==> src/rtl/life_gen_sched_if.sv <==
`default_nettype none
// +--------------------------------------------------------------------------+
// | life_gen_sched_if: rule-datapath handshake and board write port bundle  |
// | Revision: 1.0                                                            |
// +--------------------------------------------------------------------------+
interface life_gen_sched_if #(
  parameter int AW = 8
);
  logic          eval_valid;
  logic          eval_ready;
  logic [AW-1:0] eval_x;
  logic [AW-1:0] eval_y;
  logic          res_valid;
  logic          res_alive;
  logic          wr_en;
  logic          wr_buf;
  logic [AW-1:0] wr_x;
  logic [AW-1:0] wr_y;
  logic          wr_data;

  modport master (
    output eval_valid, eval_x, eval_y, wr_en, wr_buf, wr_x, wr_y, wr_data,
    input  eval_ready, res_valid, res_alive
  );

  modport slave (
    input  eval_valid, eval_x, eval_y, wr_en, wr_buf, wr_x, wr_y, wr_data,
    output eval_ready, res_valid, res_alive
  );
endinterface
`default_nettype wire

==> src/rtl/life_gen_sched.sv <==
`default_nettype none
// +--------------------------------------------------------------------------+
// | life_gen_sched: raster-scans one Life generation into the next buffer,  |
// | swaps buffers, and services edit-mode cursor toggles.                   |
// | Revision: 1.0                                                            |
// +--------------------------------------------------------------------------+
module life_gen_sched #(
  parameter int MAP_WIDTH  = 8,
  parameter int MAP_HEIGHT = 8,
  parameter int AW         = 8,
  parameter int GEN_PERIOD = 25000000
) (
  input  wire logic          clk,
  input  wire logic          rst,
  input  wire logic          mode,
  input  wire logic          step_req,
  input  wire logic          toggle_req,
  input  wire logic [AW-1:0] cur_x,
  input  wire logic [AW-1:0] cur_y,
  input  wire logic          cell_at_cur,
  life_gen_sched_if.master   bus,
  output logic               rd_buf,
  output logic               busy,
  output logic [15:0]        gen_count
);

  localparam int PW = (GEN_PERIOD > 1) ? $clog2(GEN_PERIOD) : 1;
  localparam logic [PW-1:0] PERIOD_LAST = PW'(GEN_PERIOD - 1);
  localparam logic [AW-1:0] X_LAST      = AW'(MAP_WIDTH - 1);
  localparam logic [AW-1:0] Y_LAST      = AW'(MAP_HEIGHT - 1);

  localparam logic [2:0] S_IDLE   = 3'd0;
  localparam logic [2:0] S_ISSUE  = 3'd1;
  localparam logic [2:0] S_WAIT   = 3'd2;
  localparam logic [2:0] S_WRITE  = 3'd3;
  localparam logic [2:0] S_SWAP   = 3'd4;
  localparam logic [2:0] S_TOGGLE = 3'd5;

  logic [2:0]    state_q, state_d;
  logic          rd_buf_q, rd_buf_d;
  logic [15:0]   gen_count_q, gen_count_d;
  logic [AW-1:0] scan_x_q, scan_x_d;
  logic [AW-1:0] scan_y_q, scan_y_d;
  logic [PW-1:0] period_q, period_d;
  logic          step_pending_q, step_pending_d;
  logic          step_prev_q, step_prev_d;
  logic          toggle_prev_q, toggle_prev_d;
  logic          res_q, res_d;

  logic step_edge;
  logic toggle_edge;

  assign step_edge   = step_req & ~step_prev_q;
  assign toggle_edge = toggle_req & ~toggle_prev_q;

  always_ff @(posedge clk) begin
    if (rst) begin
      state_q        <= S_IDLE;
      rd_buf_q       <= 1'b0;
      gen_count_q    <= 16'd0;
      scan_x_q       <= '0;
      scan_y_q       <= '0;
      period_q       <= '0;
      step_pending_q <= 1'b0;
      step_prev_q    <= 1'b0;
      toggle_prev_q  <= 1'b0;
      res_q          <= 1'b0;
    end else begin
      state_q        <= state_d;
      rd_buf_q       <= rd_buf_d;
      gen_count_q    <= gen_count_d;
      scan_x_q       <= scan_x_d;
      scan_y_q       <= scan_y_d;
      period_q       <= period_d;
      step_pending_q <= step_pending_d;
      step_prev_q    <= step_prev_d;
      toggle_prev_q  <= toggle_prev_d;
      res_q          <= res_d;
    end
  end

  always_comb begin
    state_d        = state_q;
    rd_buf_d       = rd_buf_q;
    gen_count_d    = gen_count_q;
    scan_x_d       = scan_x_q;
    scan_y_d       = scan_y_q;
    period_d       = '0;
    step_pending_d = step_pending_q;
    step_prev_d    = step_req;
    toggle_prev_d  = toggle_req;
    res_d          = res_q;
    case (state_q)
      S_IDLE: begin
        if (mode) begin
          if (period_q == PERIOD_LAST) begin
            state_d        = S_ISSUE;
            step_pending_d = 1'b0;
          end else begin
            period_d = period_q + 1'b1;
          end
        end else if (toggle_edge) begin
          // Toggle wins a tie; the step is remembered and runs right after.
          state_d = S_TOGGLE;
          if (step_edge) step_pending_d = 1'b1;
        end else if (step_edge || step_pending_q) begin
          state_d        = S_ISSUE;
          step_pending_d = 1'b0;
        end
      end
      S_TOGGLE: state_d = S_IDLE;
      S_ISSUE: begin
        if (bus.eval_ready) state_d = S_WAIT;
      end
      S_WAIT: begin
        if (bus.res_valid) begin
          res_d   = bus.res_alive;
          state_d = S_WRITE;
        end
      end
      S_WRITE: begin
        state_d = S_ISSUE;
        if (scan_x_q == X_LAST) begin
          scan_x_d = '0;
          if (scan_y_q == Y_LAST) begin
            scan_y_d = '0;
            state_d  = S_SWAP;
          end else begin
            scan_y_d = scan_y_q + 1'b1;
          end
        end else begin
          scan_x_d = scan_x_q + 1'b1;
        end
      end
      S_SWAP: begin
        rd_buf_d    = ~rd_buf_q;
        gen_count_d = gen_count_q + 16'd1;
        state_d     = S_IDLE;
      end
      default: state_d = S_IDLE;
    endcase
  end

  always_comb begin
    bus.eval_valid = 1'b0;
    bus.eval_x     = '0;
    bus.eval_y     = '0;
    bus.wr_en      = 1'b0;
    bus.wr_buf     = 1'b0;
    bus.wr_x       = '0;
    bus.wr_y       = '0;
    bus.wr_data    = 1'b0;
    busy           = 1'b0;
    case (state_q)
      S_ISSUE: begin
        bus.eval_valid = 1'b1;
        bus.eval_x     = scan_x_q;
        bus.eval_y     = scan_y_q;
        busy           = 1'b1;
      end
      S_WAIT: busy = 1'b1;
      S_WRITE: begin
        bus.wr_en   = 1'b1;
        bus.wr_buf  = ~rd_buf_q;
        bus.wr_x    = scan_x_q;
        bus.wr_y    = scan_y_q;
        bus.wr_data = res_q;
        busy        = 1'b1;
      end
      S_SWAP: busy = 1'b1;
      S_TOGGLE: begin
        bus.wr_en   = 1'b1;
        bus.wr_buf  = rd_buf_q;
        bus.wr_x    = cur_x;
        bus.wr_y    = cur_y;
        bus.wr_data = ~cell_at_cur;
      end
      default: ;
    endcase
  end

  assign rd_buf    = rd_buf_q;
  assign gen_count = gen_count_q;

endmodule
`default_nettype wire

==> src/flat_wrapper.sv <==
// flat-port wrapper written by rule: the top's interface ports become plain ports
module life_gen_sched_flat 
#(
  parameter int MAP_WIDTH  = 8,
  parameter int MAP_HEIGHT = 8,
  parameter int AW         = 8,
  parameter int GEN_PERIOD = 25000000
)
  (clk, rst, mode, step_req, toggle_req, cur_x, cur_y, cell_at_cur, rd_buf, busy, gen_count, bus_eval_valid, bus_eval_x, bus_eval_y, bus_wr_en, bus_wr_buf, bus_wr_x, bus_wr_y, bus_wr_data, bus_eval_ready, bus_res_valid, bus_res_alive);
  life_gen_sched_if #(.AW(AW)) bus_i ();
  input  wire logic clk;
  input  wire logic rst;
  input  wire logic mode;
  input  wire logic step_req;
  input  wire logic toggle_req;
  input  wire logic [AW-1:0] cur_x;
  input  wire logic [AW-1:0] cur_y;
  input  wire logic cell_at_cur;
  output logic rd_buf;
  output logic busy;
  output logic [15:0] gen_count;
  output wire logic [$bits(bus_i.eval_valid)-1:0] bus_eval_valid;
  output wire logic [$bits(bus_i.eval_x)-1:0] bus_eval_x;
  output wire logic [$bits(bus_i.eval_y)-1:0] bus_eval_y;
  output wire logic [$bits(bus_i.wr_en)-1:0] bus_wr_en;
  output wire logic [$bits(bus_i.wr_buf)-1:0] bus_wr_buf;
  output wire logic [$bits(bus_i.wr_x)-1:0] bus_wr_x;
  output wire logic [$bits(bus_i.wr_y)-1:0] bus_wr_y;
  output wire logic [$bits(bus_i.wr_data)-1:0] bus_wr_data;
  input wire logic [$bits(bus_i.eval_ready)-1:0] bus_eval_ready;
  input wire logic [$bits(bus_i.res_valid)-1:0] bus_res_valid;
  input wire logic [$bits(bus_i.res_alive)-1:0] bus_res_alive;
  assign bus_eval_valid = bus_i.eval_valid;
  assign bus_eval_x = bus_i.eval_x;
  assign bus_eval_y = bus_i.eval_y;
  assign bus_wr_en = bus_i.wr_en;
  assign bus_wr_buf = bus_i.wr_buf;
  assign bus_wr_x = bus_i.wr_x;
  assign bus_wr_y = bus_i.wr_y;
  assign bus_wr_data = bus_i.wr_data;
  assign bus_i.eval_ready = bus_eval_ready;
  assign bus_i.res_valid = bus_res_valid;
  assign bus_i.res_alive = bus_res_alive;
  life_gen_sched #(.MAP_WIDTH(MAP_WIDTH), .MAP_HEIGHT(MAP_HEIGHT), .AW(AW), .GEN_PERIOD(GEN_PERIOD)) u_core (.clk(clk), .rst(rst), .mode(mode), .step_req(step_req), .toggle_req(toggle_req), .cur_x(cur_x), .cur_y(cur_y), .cell_at_cur(cell_at_cur), .bus(bus_i), .rd_buf(rd_buf), .busy(busy), .gen_count(gen_count));
endmodule
==> config.mk <==
export PLATFORM = asap7
export DESIGN_NAME = life_gen_sched_flat
export DESIGN_NICKNAME = d
export VERILOG_FILES = /design/src/rtl/life_gen_sched_if.sv /design/src/rtl/life_gen_sched.sv /design/src/flat_wrapper.sv
export SDC_FILE = /design/constraint.sdc
export NUM_CORES = 1
export LEC_CHECK = 0
export ABC_CLOCK_PERIOD_IN_PS = 491
export BUFFER_PORTS_ARGS = -buffer_cell BUFx2_ASAP7_75t_R
export CORE_AREA = 1.2 1.2 13.9 14.1
export CORNER = TC
export CTS_CLUSTER_SIZE = 24
export DETAILED_ROUTE_END_ITERATION = 16
export DIE_AREA = 0 0 15.1 15.3
export PLACE_DENSITY_LB_ADDON = 0.1
export SLEW_MARGIN = 25
export SYNTH_ARGS = -nofsm -noshare
export SYNTH_HDL_FRONTEND = slang
export SYNTH_SLANG_ARGS = --single-unit
==> constraint.sdc <==
# times in ps, capacitances in fF
create_clock -name clk -period 491 [get_ports clk]
set_input_delay 98.2 -clock clk [delete_from_list [all_inputs] [get_ports clk]]
set_output_delay 98.2 -clock clk [all_outputs]
set_load 2 [all_outputs]
* Yosys cells after proc, flatten, opt, wreduce, memory -nomap -nowiden
Index checks and enable logic that the tools add are counted.
** Word-level totals
- Register bits after elaboration :: 65
- Bits of input ports :: 25
- Output and inout bits :: 54
- Word-level logic and storage cells :: 71
** Cells by class
- $add $sub $neg :: 4
- Equal/unequal tests :: 14
- Mux-type cells :: 25
- Bitwise logic cells :: 8
- Reductions and logical operators :: 10
** Operators with widths (number)
- 8-bit 2-to-1 mux :: 4
- 8-bit case mux with 2 select lines :: 2
- 25-bit by 1-bit adder with 25-bit output, second input constant :: 1
- 25-bit == test, second input constant :: 1
- 3-bit 2-to-1 mux :: 8
- 16-bit by 1-bit adder with 16-bit output, second input constant :: 1
- 8-bit by 1-bit adder with 8-bit output, second input constant :: 2
- 8-bit by 3-bit == test with 1-bit output, second input constant :: 2
- 3-bit case mux with 4 select lines :: 1
- 1-bit 2-to-1 mux :: 8
- 4-bit AND reduction :: 2
- 4-bit OR reduction :: 2
- 3-bit by 2-bit == test with 1-bit output, second input constant :: 2
- 3-bit == test, second input constant :: 2
- 3-bit by 2-bit inequality test with 1-bit output, second input constant :: 2
- 1-bit inverter :: 6
- 2-bit inequality test, second input constant :: 2
- 4-bit by 2-bit inequality test with 1-bit output, second input constant :: 1
- 1-bit case mux with 2 select lines :: 2
- 2-bit AND reduction :: 2
- 3-bit by 1-bit == test with 1-bit output, second input constant :: 1
- 3-bit zero test :: 1
- 3-bit nonzero test :: 1
- 1-bit AND :: 2
- other kinds (3) :: 3

* Longest topological paths before layout
Gate-level depths: netlist of the first run.
- Word-level depth :: 7
- Gate-level depth with buffers :: 7
- Mapped depth without buffers :: 6

* Worst setup path after synthesis of the first run
No wires, ideal clock.
- Kind :: reg2reg
- Start point :: reg u_core.period_q[0]
- End point :: reg u_core.period_q[18]
- Library setup time :: 17.3 ps
- Arrival time :: 335.5 ps
- Data required time :: 473.7 ps
- Path slack :: 138.1 ps
- Cell stages (with the launch flop) :: 8
- Path buffers :: 1
- Period minus slack after synthesis :: 352.9 ps
- Path through :: DFFHQNx1 -> OR5x1 -> OR4x1 -> OR4x1 -> BUFx6f -> OR3x1 -> XOR2x2 -> AND2x2
** On the way
- Word-level cells in the longest chain between the ends :: 2
- Elaborated cells on any way between the ends :: 3
- Classes of those cells :: add/sub: 1; eq/ne: 1; reduce/logical: 1
** RTL lines
- start, declared :: RTL line life_gen_sched.sv:44 : logic [PW-1:0] period_q, period_d;
- start signal, assigned :: RTL line life_gen_sched.sv:74 : period_q <= period_d;
- branches (longest 2 deep; another with 25-bit by 1-bit adder with 25-bit output)
Several ways; the timed one is not identified.
A chain may end at the register's enable or synchronous reset.

* Worst setup path in the final report of the first run
- Start point :: reg u_core.state_q[1]
- End point :: out bus_eval_x[5]
** On the way
- Word-level cells in the longest chain between the ends :: 2
** RTL lines
- start, declared :: RTL line life_gen_sched.sv:39 : logic [2:0] state_q, state_d;
- start signal, assigned :: RTL line life_gen_sched.sv:69 : state_q <= state_d;
- 3-bit by 1-bit == test with 1-bit output :: RTL line life_gen_sched.sv:154 : case (state_q)
- 8-bit 2-to-1 mux :: RTL line life_gen_sched.sv:154
- end, declared :: RTL line flat_wrapper.sv:23 : output wire logic [$bits(bus_i.eval_x)-1:0] bus_eval_x;
Every way passes these cells.

==> results of run 1 <==
==> area by class of cell <==
type / instances / area (um^2)
Fill cell: 809 / 104
Clock buffer: 14 / 2.00
Multi-Input combinational cell: 245 / 24.6
Tap cell: 94 / 2.74
Timing Repair Buffer: 80 / 5.86
Sequential cell: 65 / 19.0
Clock inverter: 2 / 0.146
Inverter: 50 / 2.19
==> per-layer routing <==
metal / global-route usage / vias to the layer above / part of all wire
M7: 0 / - / 0
M6: 0 / 0 / 0
M5: 0.0267 / 0 / 0.046
M4: 0.0194 / 55 / 0.073
M3: 0.0945 / 150 / 0.43
M2: 0.127 / 1811 / 0.45
M1: - / 1431 / -
==> sequential cells by signal (all words and copies together) (netlist names) <==
| signal | flops |
|---|---|
| u_core.period_q | 25 |
| u_core.gen_count | 16 |
| u_core.scan_x_q | 8 |
| u_core.scan_y_q | 8 |
| u_core.state_q | 3 |
| u_core.rd_buf | 1 |
| u_core.res_q | 1 |
| u_core.step_pending_q | 1 |
| u_core.step_prev_q | 1 |
| u_core.toggle_prev_q | 1 |
==> worst max-delay path: stages (launching register included) <==
cell      delay (ps)
DFFHQNx1          81
INVx1             32
OR3x1             99
NOR2x1            28
BUFx2             29
==> worst max path at each step <==
stage | slack, ps | cells after the start | to | from
3_3_place_gp | 116 | 6 | u_core.period_q[18]$_SDFF_PP0_ | u_core.period_q[0]$_SDFF_PP0_
5_1_grt | 36 | 4 | bus_eval_y[3] | u_core.state_q[1]$_SDFFE_PP0P_
4_1_cts | 53 | 4 | bus_eval_y[7] | u_core.state_q[1]$_SDFFE_PP0P_
2_1_floorplan | 138 | 7 | u_core.period_q[18]$_SDFF_PP0_ | u_core.period_q[0]$_SDFF_PP0_
3_5_place_dp | 113 | 6 | u_core.period_q[18]$_SDFF_PP0_ | u_core.period_q[0]$_SDFF_PP0_
6_report | 58 | 4 | bus_eval_x[5] | u_core.state_q[1]$_SDFFE_PP0P_
==> layout by cell type, fill, tap and decap left out, types with 3 or more instances in the layout <==
master | Yosys | layout
AND2x2 | 21 | 21
AND3x1 | 37 | 37
AND4x1 | 4 | 4
AND5x1 | 3 | 3
AO21x1 | 5 | 5
AO32x1 | 17 | 17
BUFx2 | 15 | 78
BUFx4 | 0 | 9
DFFHQNx1 | 65 | 65
INVx1 | 50 | 50
NAND2x1 | 30 | 30
NOR2x1 | 24 | 24
OA211x2 | 6 | 6
OA21x2 | 4 | 4
OAI21x1 | 11 | 11
OR2x2 | 12 | 12
OR3x1 | 26 | 26
OR4x1 | 14 | 14
OR5x1 | 7 | 7
XNOR2x2 | 16 | 16
XOR2x2 | 4 | 4
==> power by group through the flow <==
stage | Sequential, mW | Combinational, mW | Clock (mW)
6_report | 0.162 | 0.0345 | 0.137
5_1_grt | 0.163 | 0.0365 | 0.146
4_1_cts | 0.162 | 0.0347 | 0.140
3_5_place_dp | 0.169 | 0.0345 | 0
3_3_place_gp | 0.169 | 0.0346 | 0
2_1_floorplan | 0.167 | 0.0306 | 0
==> synthesized netlist by cell type <==
cell	instances	area, um^2
OR4x1	14	1.43
NAND2x1	30	2.62
OAI21x1	11	1.28
AO21x1	5	0.437
XNOR2x2	16	2.57
OR5x1	7	0.816
BUFx3	2	0.175
AND4x1	4	0.408
INVx1	50	2.19
AND3x2	1	0.102
BUFx2	15	1.09
XOR2x2	4	0.642
NAND3x1	1	0.160
OA21x2	4	0.408
AO32x1	17	1.98
AOI21x1	2	0.233
BUFx6f	1	0.146
OA211x2	6	0.700
AND5x1	3	0.350
NOR2x1	24	2.10
AND3x1	37	3.24
AND2x2	21	1.84
DFFHQNx1	65	19.0
OR2x2	12	1.05
OR3x1	26	2.27
==> metrics by stage <==
| step | instance area, um^2 | hold WS (ps) |
|---|---|---|
| 2_1_floorplan | 47.2 | 56.6 |
| 3_3_place_gp | 54.4 | 59.5 |
| 3_5_place_dp | 54.4 | 60.2 |
| 4_1_cts | 56.5 | 53.6 |
| 5_1_grt | 56.5 | 51.8 |
| 6_report | 56.5 | 56.8 |
==> cell families (layout without fill, tap and decap cells) <==
kind of cell    Yosys count  after routing
simple gates            180            180
buf+inv                  68            146
compound gates           45             45
flops                    65             65
xor+xnor                 20             20
==> flow_summary.yaml, run 1 <==
floorplanning:
  core_um2: 160
  start_util: 0.294
  dieHeight_um: 15.3
  rows: 47
  io_pins: 79
  die_x_um: 15.1
  dieArea_um2: 231
pwr:
  total_power_mw: 0.334
  combPwrFrac: 0.103
  p_leak_nw: 53.7
  seqPwrFrac: 0.486
  p_sw_mw: 0.0817
  switching_share: 0.244
  p_int_mw: 0.252
  clock_power_share: 0.410
  vdd.ir_drop.worst_v: 0.00168
  pwr_density_cell_nw_per_um2: 5910
sta:
  max_freq_mhz: 2310
  slew_headroom: 0.413
  tightest_slew_ps: 188
  worst_slack_ps: 57.8
  finalSetupViolations: 0
  slew_viol_final: 0
  grt_setup_unrepaired: "false"
  finClkSkew_ps: 3.70
  final.setup.tns_ps: 0
  final_hold_viol_count: 0
  fin_crit_ps: 433
  post-route-period-util: 0.882
cells_and_area:
  final_cells: 550
  area_delta_synth_final_pct: 19.8
  post-route-util: 0.353
  drive_gt1_frac: 0.351
  num_antenna_cells: 0
  fin_nets: 476
critical_path:
  r2r_setup_slack_ps: 114
  reg2reg_to: "u_core.period_q[18]$_SDFF_PP0_"
  end_kind: "output pin"
  worstPathMaxFanout: 17
  path_class: "reg -> out"
  arrival_ps: 335
  r2r_cells: 6
  r2r-start: "u_core.period_q[0]$_SDFF_PP0_"
  critPathLaunchType: "flip-flop"
  worstPathRequired_ps: 393
yosys:
  synth-adder-area-share: 0
  syn_avg_cell_area_um2: 0.125
  synth_seq_area_share: 0.402
  yosysWarnings: 1
  synth.distinct_cells: 25
  synth-xor-area-share: 0.0680
  syn-cell-area_um2: 47.2
  synth_seq_cells: 65
  syn_inst: 378
  synth_comb_area_leader: "simple AND/OR/NAND/NOR gates"
  synth_simple_gate_area_share: 0.347
  syn_nets: 403
  synth_compound_area_frac: 0.107
worst_hold_path:
  hold_start: "rst"
  min_path_cells: 2
  min_to: "u_core.step_pending_q$_SDFFE_PP0P_"
  hp-class: "in -> reg"
drt:
  dr.pass1.iters: 4
  drt-initial-drc-count: 83
  routed_wl_um: 984
  m2Wirelength_um: 445
  routedWlPerCell_um: 1.79
  vias: 3447
  dr_wl_m4_um: 72
  postRouteAntennaNets: 0
  viasPerCell: 6.27
  wl_m3_um: 421
  drc: 0
clock_tree:
  cts_buffer_depth: 2
  cts_setup_buffers: 0
  cts_buffers: 9
  clkSinkCount: 65
  h-tree-depth: 3
  clk_pin_slew_ps: 22
  cts_resized: 0
  holdBufCountCts: 0
  clock_latency_ps: 63
  cts_tree: "built"
  root_buffer: "BUFx4"
placed_design:
  pre_cts_ws_ps: 113
  hpwlAfterDp_um: 712
  dpl.cell_count: 534
  gp_congestion: 0.512
  io_buffer_count: 78
global_route:
  grt_pass1_wl_mm: 1.59
  grt_overflow: 0
  grt_max_degree: 36
  grt_pass1_vias: 3312
  track_usage: 0.0543
outcome:
  status: "completed"
flow_run:
  drv_cap: 0
No activity file was read; power rests on OpenSTA's default activity.
==> run 2: changes to the inputs <==
CORE_AREA = 1.2 1.2 13 13.2   (was 1.2 1.2 13.9 14.1)
DIE_AREA = 0 0 14.2 14.4   (was 0 0 15.1 15.3)
==> run 2 against run 1 <==
Cell count decreased by 1.6%. Clock skew about the same. Critical path type unchanged. Critical endpoint is now bus_eval_y[1]. Die area decreased by 11%. Register-to-register slack about the same. Count of clock-buffer cells in the layout grew 1. Clock power down 6%. Hold slack better by 0.30 ps. Flip-flop and latch count stayed put. Total power is 2.5% lower. Via count grew 0.70%. Utilization up 6.0 points.
==> flow_summary.yaml, run 2 (same netlist as run 1, synthesis figures left out) <==
clock_tree:
  clkSinkCount: 65
  cts_setup_buffers: 0
  cts_resized: 0
  clk_pin_slew_ps: 21
  root_buffer: "BUFx4"
  cts_tree: "built"
  clock_latency_ps: 62
  cts_buffers: 9
  cts_buffer_depth: 2
  h-tree-depth: 3
  holdBufCountCts: 0
drt:
  drt-initial-drc-count: 116
  viasPerCell: 6.42
  dr.pass1.iters: 4
  dr_wl_m4_um: 89
  vias: 3471
  m2Wirelength_um: 415
  drc: 0
  routedWlPerCell_um: 1.76
  postRouteAntennaNets: 0
  wl_m3_um: 399
  routed_wl_um: 952
critical_path:
  worstPathRequired_ps: 393
  r2r_cells: 6
  max_stage_delay_ps: 95
  critPathLaunchType: "flip-flop"
  worstPathMaxFanout: 17
  r2r-start: "u_core.period_q[0]$_SDFF_PP0_"
  slowest_stage: "OR3x1"
  crit_chain: "INVx1 -> OR3x1 -> NOR2x1 -> BUFx2"
  path_class: "reg -> out"
  path_buf_inv: 2
  arrival_ps: 332
  path_delay_family: "simple AND/OR/NAND/NOR gates"
  reg2reg_to: "u_core.period_q[18]$_SDFF_PP0_"
  r2r_setup_slack_ps: 115
  end_kind: "output pin"
placed_design:
  dpl.cell_count: 526
  place_area_um2: 54.2
  hpwlAfterDp_um: 686
  io_buffer_count: 78
  pre_cts_ws_ps: 113
  gp_congestion: 0.540
worst_hold_path:
  min_path_cells: 2
  hold_start: "step_req"
  min_to: "u_core.step_prev_q$_SDFF_PP0_"
  hp-class: "in -> reg"
sta:
  slew_viol_final: 0
  finClkSkew_ps: 3.68
  fin_crit_ps: 431
  post-route-period-util: 0.877
  worst_slack_ps: 60.4
  final.setup.tns_ps: 0
  tightest_slew_ps: 184
  finalSetupViolations: 0
  grt_setup_unrepaired: "false"
  final_hold_viol_count: 0
  max_freq_mhz: 2320
  slew_headroom: 0.425
cells_and_area:
  regMostFlops: "u_core.period_q"
  final_area_um2: 56.1
  area_delta_synth_final_pct: 18.9
  fin_nets: 476
  final_common_cell: "BUFx2"
  fillers: 705
  num_antenna_cells: 0
  final_cell_mix: "BUFx2 (79), DFFHQNx1 (65), INVx1 (50), AND3x1 (37), NAND2x1 (30)"
  largest_register_ffs: 25
  drive_gt1_frac: 0.349
  final_cells: 541
global_route:
  grt_pass1_vias: 3156
  grt_max_degree: 36
  grt_pass1_wl_mm: 1.48
  grt_overflow: 0
  track_usage: 0.0570
floorplanning:
  io_pins: 79
  rows: 43
  die_x_um: 14.2
  start_util: 0.347
  dieHeight_um: 14.4
  dieArea_um2: 204
  core_um2: 136
pwr:
  vdd.ir_drop.worst_v: 0.00190
  total_power_mw: 0.326
  pwr_density_cell_nw_per_um2: 5800
  p_leak_nw: 53.4
outcome:
  status: "completed"
flow_run:
  drv_cap: 0
run 2: changes by cell type in the layout (fill, tap and decap cells not counted), sizes merged:
cell  change
BUF       +1
INV       -2
run 2: per-stage QoR:
step                      hold slack [ps]  utilization
final                                57.1        0.413
after global placement               59.1        0.398
after detailed placement             59.2        0.398
after floorplan                      56.6            -
after global routing                 50.3        0.413
after CTS                            53.5        0.413
run 2: worst max path at each step:
| stage | startpoint | endpoint | slack (ps) | cells past startpoint |
|---|---|---|---|---|
| floorplan | u_core.period_q[0]$_SDFF_PP0_ | u_core.period_q[18]$_SDFF_PP0_ | 138 | 7 |
| global placement | u_core.period_q[0]$_SDFF_PP0_ | u_core.period_q[18]$_SDFF_PP0_ | 116 | 6 |
| detailed placement | u_core.period_q[0]$_SDFF_PP0_ | u_core.period_q[18]$_SDFF_PP0_ | 113 | 6 |
| CTS | u_core.state_q[2]$_SDFFE_PP0P_ | bus_eval_y[1] | 55 | 4 |
| global route | u_core.state_q[1]$_SDFFE_PP0P_ | bus_eval_y[5] | 38 | 4 |
| finish | u_core.state_q[2]$_SDFFE_PP0P_ | bus_eval_y[1] | 60 | 4 |
run 2: layout make-up:
type / count / area [um^2] / area share
Clock buffer: 15 / 1.98 / 0.0353
Inverter: 50 / 2.19 / 0.0390
Multi-Input combinational cell: 245 / 24.6 / 0.439
Sequential cell: 65 / 19.0 / 0.338
Tap cell: 86 / 2.51 / 0.0447
Timing Repair Buffer: 80 / 5.86 / 0.104
run 2: report_power, final:
group	leakage, nW	switching (mW)	total, mW	internal [mW]
clock	2.58	0.0542	0.129	0.0746
combinational	36.6	0.0199	0.0343	0.0144
sequential	14.3	0.00350	0.163	0.159
run 2: per-layer routing:
layer	vias up	share of wire	global-route usage
M2	1811	0.44	0.129
M6	0	0	0
M5	0	0.049	0.0301
M1	1430	-	-
M4	58	0.093	0.0266
M7	-	0	0
M3	172	0.42	0.0970
==> run 3: changes to the inputs <==
ABC_CLOCK_PERIOD_IN_PS = 530   (was 491)
clock period = 530 ps   (was 491 ps; I/O delays follow)
==> run 3 against run 2 <==
Critical path depth grew 1. Global-route usage increased by 0.17 points. Setup slack worse by 2.6 ps. Utilization decreased by 0.14 points. Flip-flop and latch count unchanged. Combinational power down 6.1%. Die area unchanged. Sequential share of layout area increased by 0.11 points. Total power shrank 11%. Cell count increased by 0.18%. First-iteration DRC count rose by 6.9%. Largest power group unchanged. Critical endpoint is now bus_eval_x[5].
==> flow_summary.yaml, run 3 (same netlist as run 1, synthesis figures left out) <==
outcome:
  status: "completed"
critical_path:
  critPathLaunchType: "flip-flop"
  worstPathRequired_ps: 424
  worstPathMaxFanout: 22
  end_kind: "output pin"
  r2r_cells: 6
  r2r_setup_slack_ps: 151
  r2r-start: "u_core.period_q[0]$_SDFF_PP0_"
  arrival_ps: 366
  path_class: "reg -> out"
  reg2reg_to: "u_core.period_q[18]$_SDFF_PP0_"
worst_hold_path:
  hold_start: "u_core.period_q[24]$_SDFF_PP0_"
  min_path_cells: 1
  min_to: "u_core.period_q[24]$_SDFF_PP0_"
  hp-class: "reg -> reg"
drt:
  drt-initial-drc-count: 124
  routed_wl_um: 972
  drc: 0
  vias: 3433
  routedWlPerCell_um: 1.79
  dr.pass1.iters: 4
  viasPerCell: 6.33
  postRouteAntennaNets: 0
placed_design:
  gp_congestion: 0.542
  hpwlAfterDp_um: 705
  pre_cts_ws_ps: 127
  place_area_um2: 54.2
  io_buffer_count: 78
pwr:
  vdd.ir_drop.worst_v: 0.00136
  pwr_density_cell_nw_per_um2: 5170
  p_leak_nw: 53.1
cells_and_area:
  final_cell_mix: "BUFx2 (79), DFFHQNx1 (65), INVx1 (50), AND3x1 (37), NAND2x1 (30)"
  drive_gt1_frac: 0.351
  fin_nets: 477
  regMostFlops: "u_core.period_q"
  final_area_um2: 55.9
  final_common_cell: "BUFx2"
  num_antenna_cells: 0
  area_delta_synth_final_pct: 18.5
  largest_register_ffs: 25
  fillers: 723
sta:
  finalSetupViolations: 0
  max_freq_mhz: 2120
  slew_headroom: 0.406
  final_hold_viol_count: 0
  fin_crit_ps: 472
  tightest_slew_ps: 190
  slew_viol_final: 0
  final.setup.tns_ps: 0
  post-route-period-util: 0.891
  finClkSkew_ps: 3.55
  grt_setup_unrepaired: "false"
  worst_slack_ps: 57.8
floorplanning:
  start_util: 0.347
  dieHeight_um: 14.4
  dieArea_um2: 204
  core_um2: 136
  die_x_um: 14.2
  io_pins: 79
  rows: 43
clock_tree:
  cts_buffer_depth: 2
  cts_resized: 0
  cts_tree: "built"
  h-tree-depth: 3
  root_buffer: "BUFx4"
  clock_latency_ps: 62
  clk_pin_slew_ps: 22
  cts_setup_buffers: 0
  holdBufCountCts: 0
  clkSinkCount: 65
  cts_buffers: 9
global_route:
  grt_pass1_vias: 3177
  grt_pass1_wl_mm: 1.53
  track_usage: 0.0587
  grt_overflow: 0
  grt_max_degree: 36
flow_run:
  drv_cap: 0
-- run 3: changes by cell type in the layout (fill, tap and decap cells not counted) --
| cell | before | now |
|---|---|---|
| BUFx10 | 1 | 2 |
| BUFx24 | 1 | 0 |
| BUFx3 | 2 | 3 |
| BUFx4f | 3 | 2 |
| INVx3 | 0 | 1 |
-- run 3: worst max-delay path, cell delays in order (launching register included) --
cell and delay [ps]:
DFFHQNx1 83, INVx1 19, BUFx3 38, OR3x1 100
NOR2x1 29, BUFx2 30
-- run 3: power breakdown --
part           internal [mW]  switching [mW]  total [mW]
sequential             0.147         0.00323       0.151
clock                 0.0556          0.0509       0.106
combinational         0.0135          0.0186      0.0322
-- run 3: metrics by stage --
stage	hold WS, ps	power (mW)	util	cells
2_1_floorplan	56.6	0.183	-	378
3_3_place_gp	59.6	0.189	0.399	527
3_5_place_dp	60.4	0.189	0.399	527
4_1_cts	60.3	0.292	0.411	542
5_1_grt	60.8	0.299	0.411	542
6_report	59.2	0.289	0.411	542
-- run 3: how the worst max path moves through the flow --
stage	startpoint	cells after the start	to	slack, ps
finish	u_core.state_q[2]$_SDFFE_PP0P_	5	bus_eval_x[5]	58
global route	u_core.state_q[2]$_SDFFE_PP0P_	5	bus_eval_x[5]	35
CTS	u_core.state_q[2]$_SDFFE_PP0P_	5	bus_eval_x[5]	55
detailed placement	u_core.state_q[2]$_SDFFE_PP0P_	5	bus_eval_x[5]	127
global placement	u_core.state_q[2]$_SDFFE_PP0P_	5	bus_eval_y[0]	137
floorplan	u_core.period_q[0]$_SDFF_PP0_	7	u_core.period_q[18]$_SDFF_PP0_	177
-- run 3: per-layer routing --
layer | vias up | routed length [um] | global-route usage
M1 | 1432 | - | -
M2 | 1790 | 451 | 0.144
M3 | 158 | 388 | 0.0930
M4 | 53 | 81 | 0.0250
M5 | 0 | 51 | 0.0299
M6 | 0 | 0 | 0
M7 | - | 0 | 0
-- run 3: final cells by class --
type	instances	area, um^2	area share
tap	86	2.51	0.0448
clock inverter	1	0.0729	0.00130
sequential	65	19.0	0.339
multi-input combinational	245	24.6	0.440
inverter	50	2.19	0.0391
clock buffer	14	1.63	0.0292
timing repair buffer	81	5.95	0.106
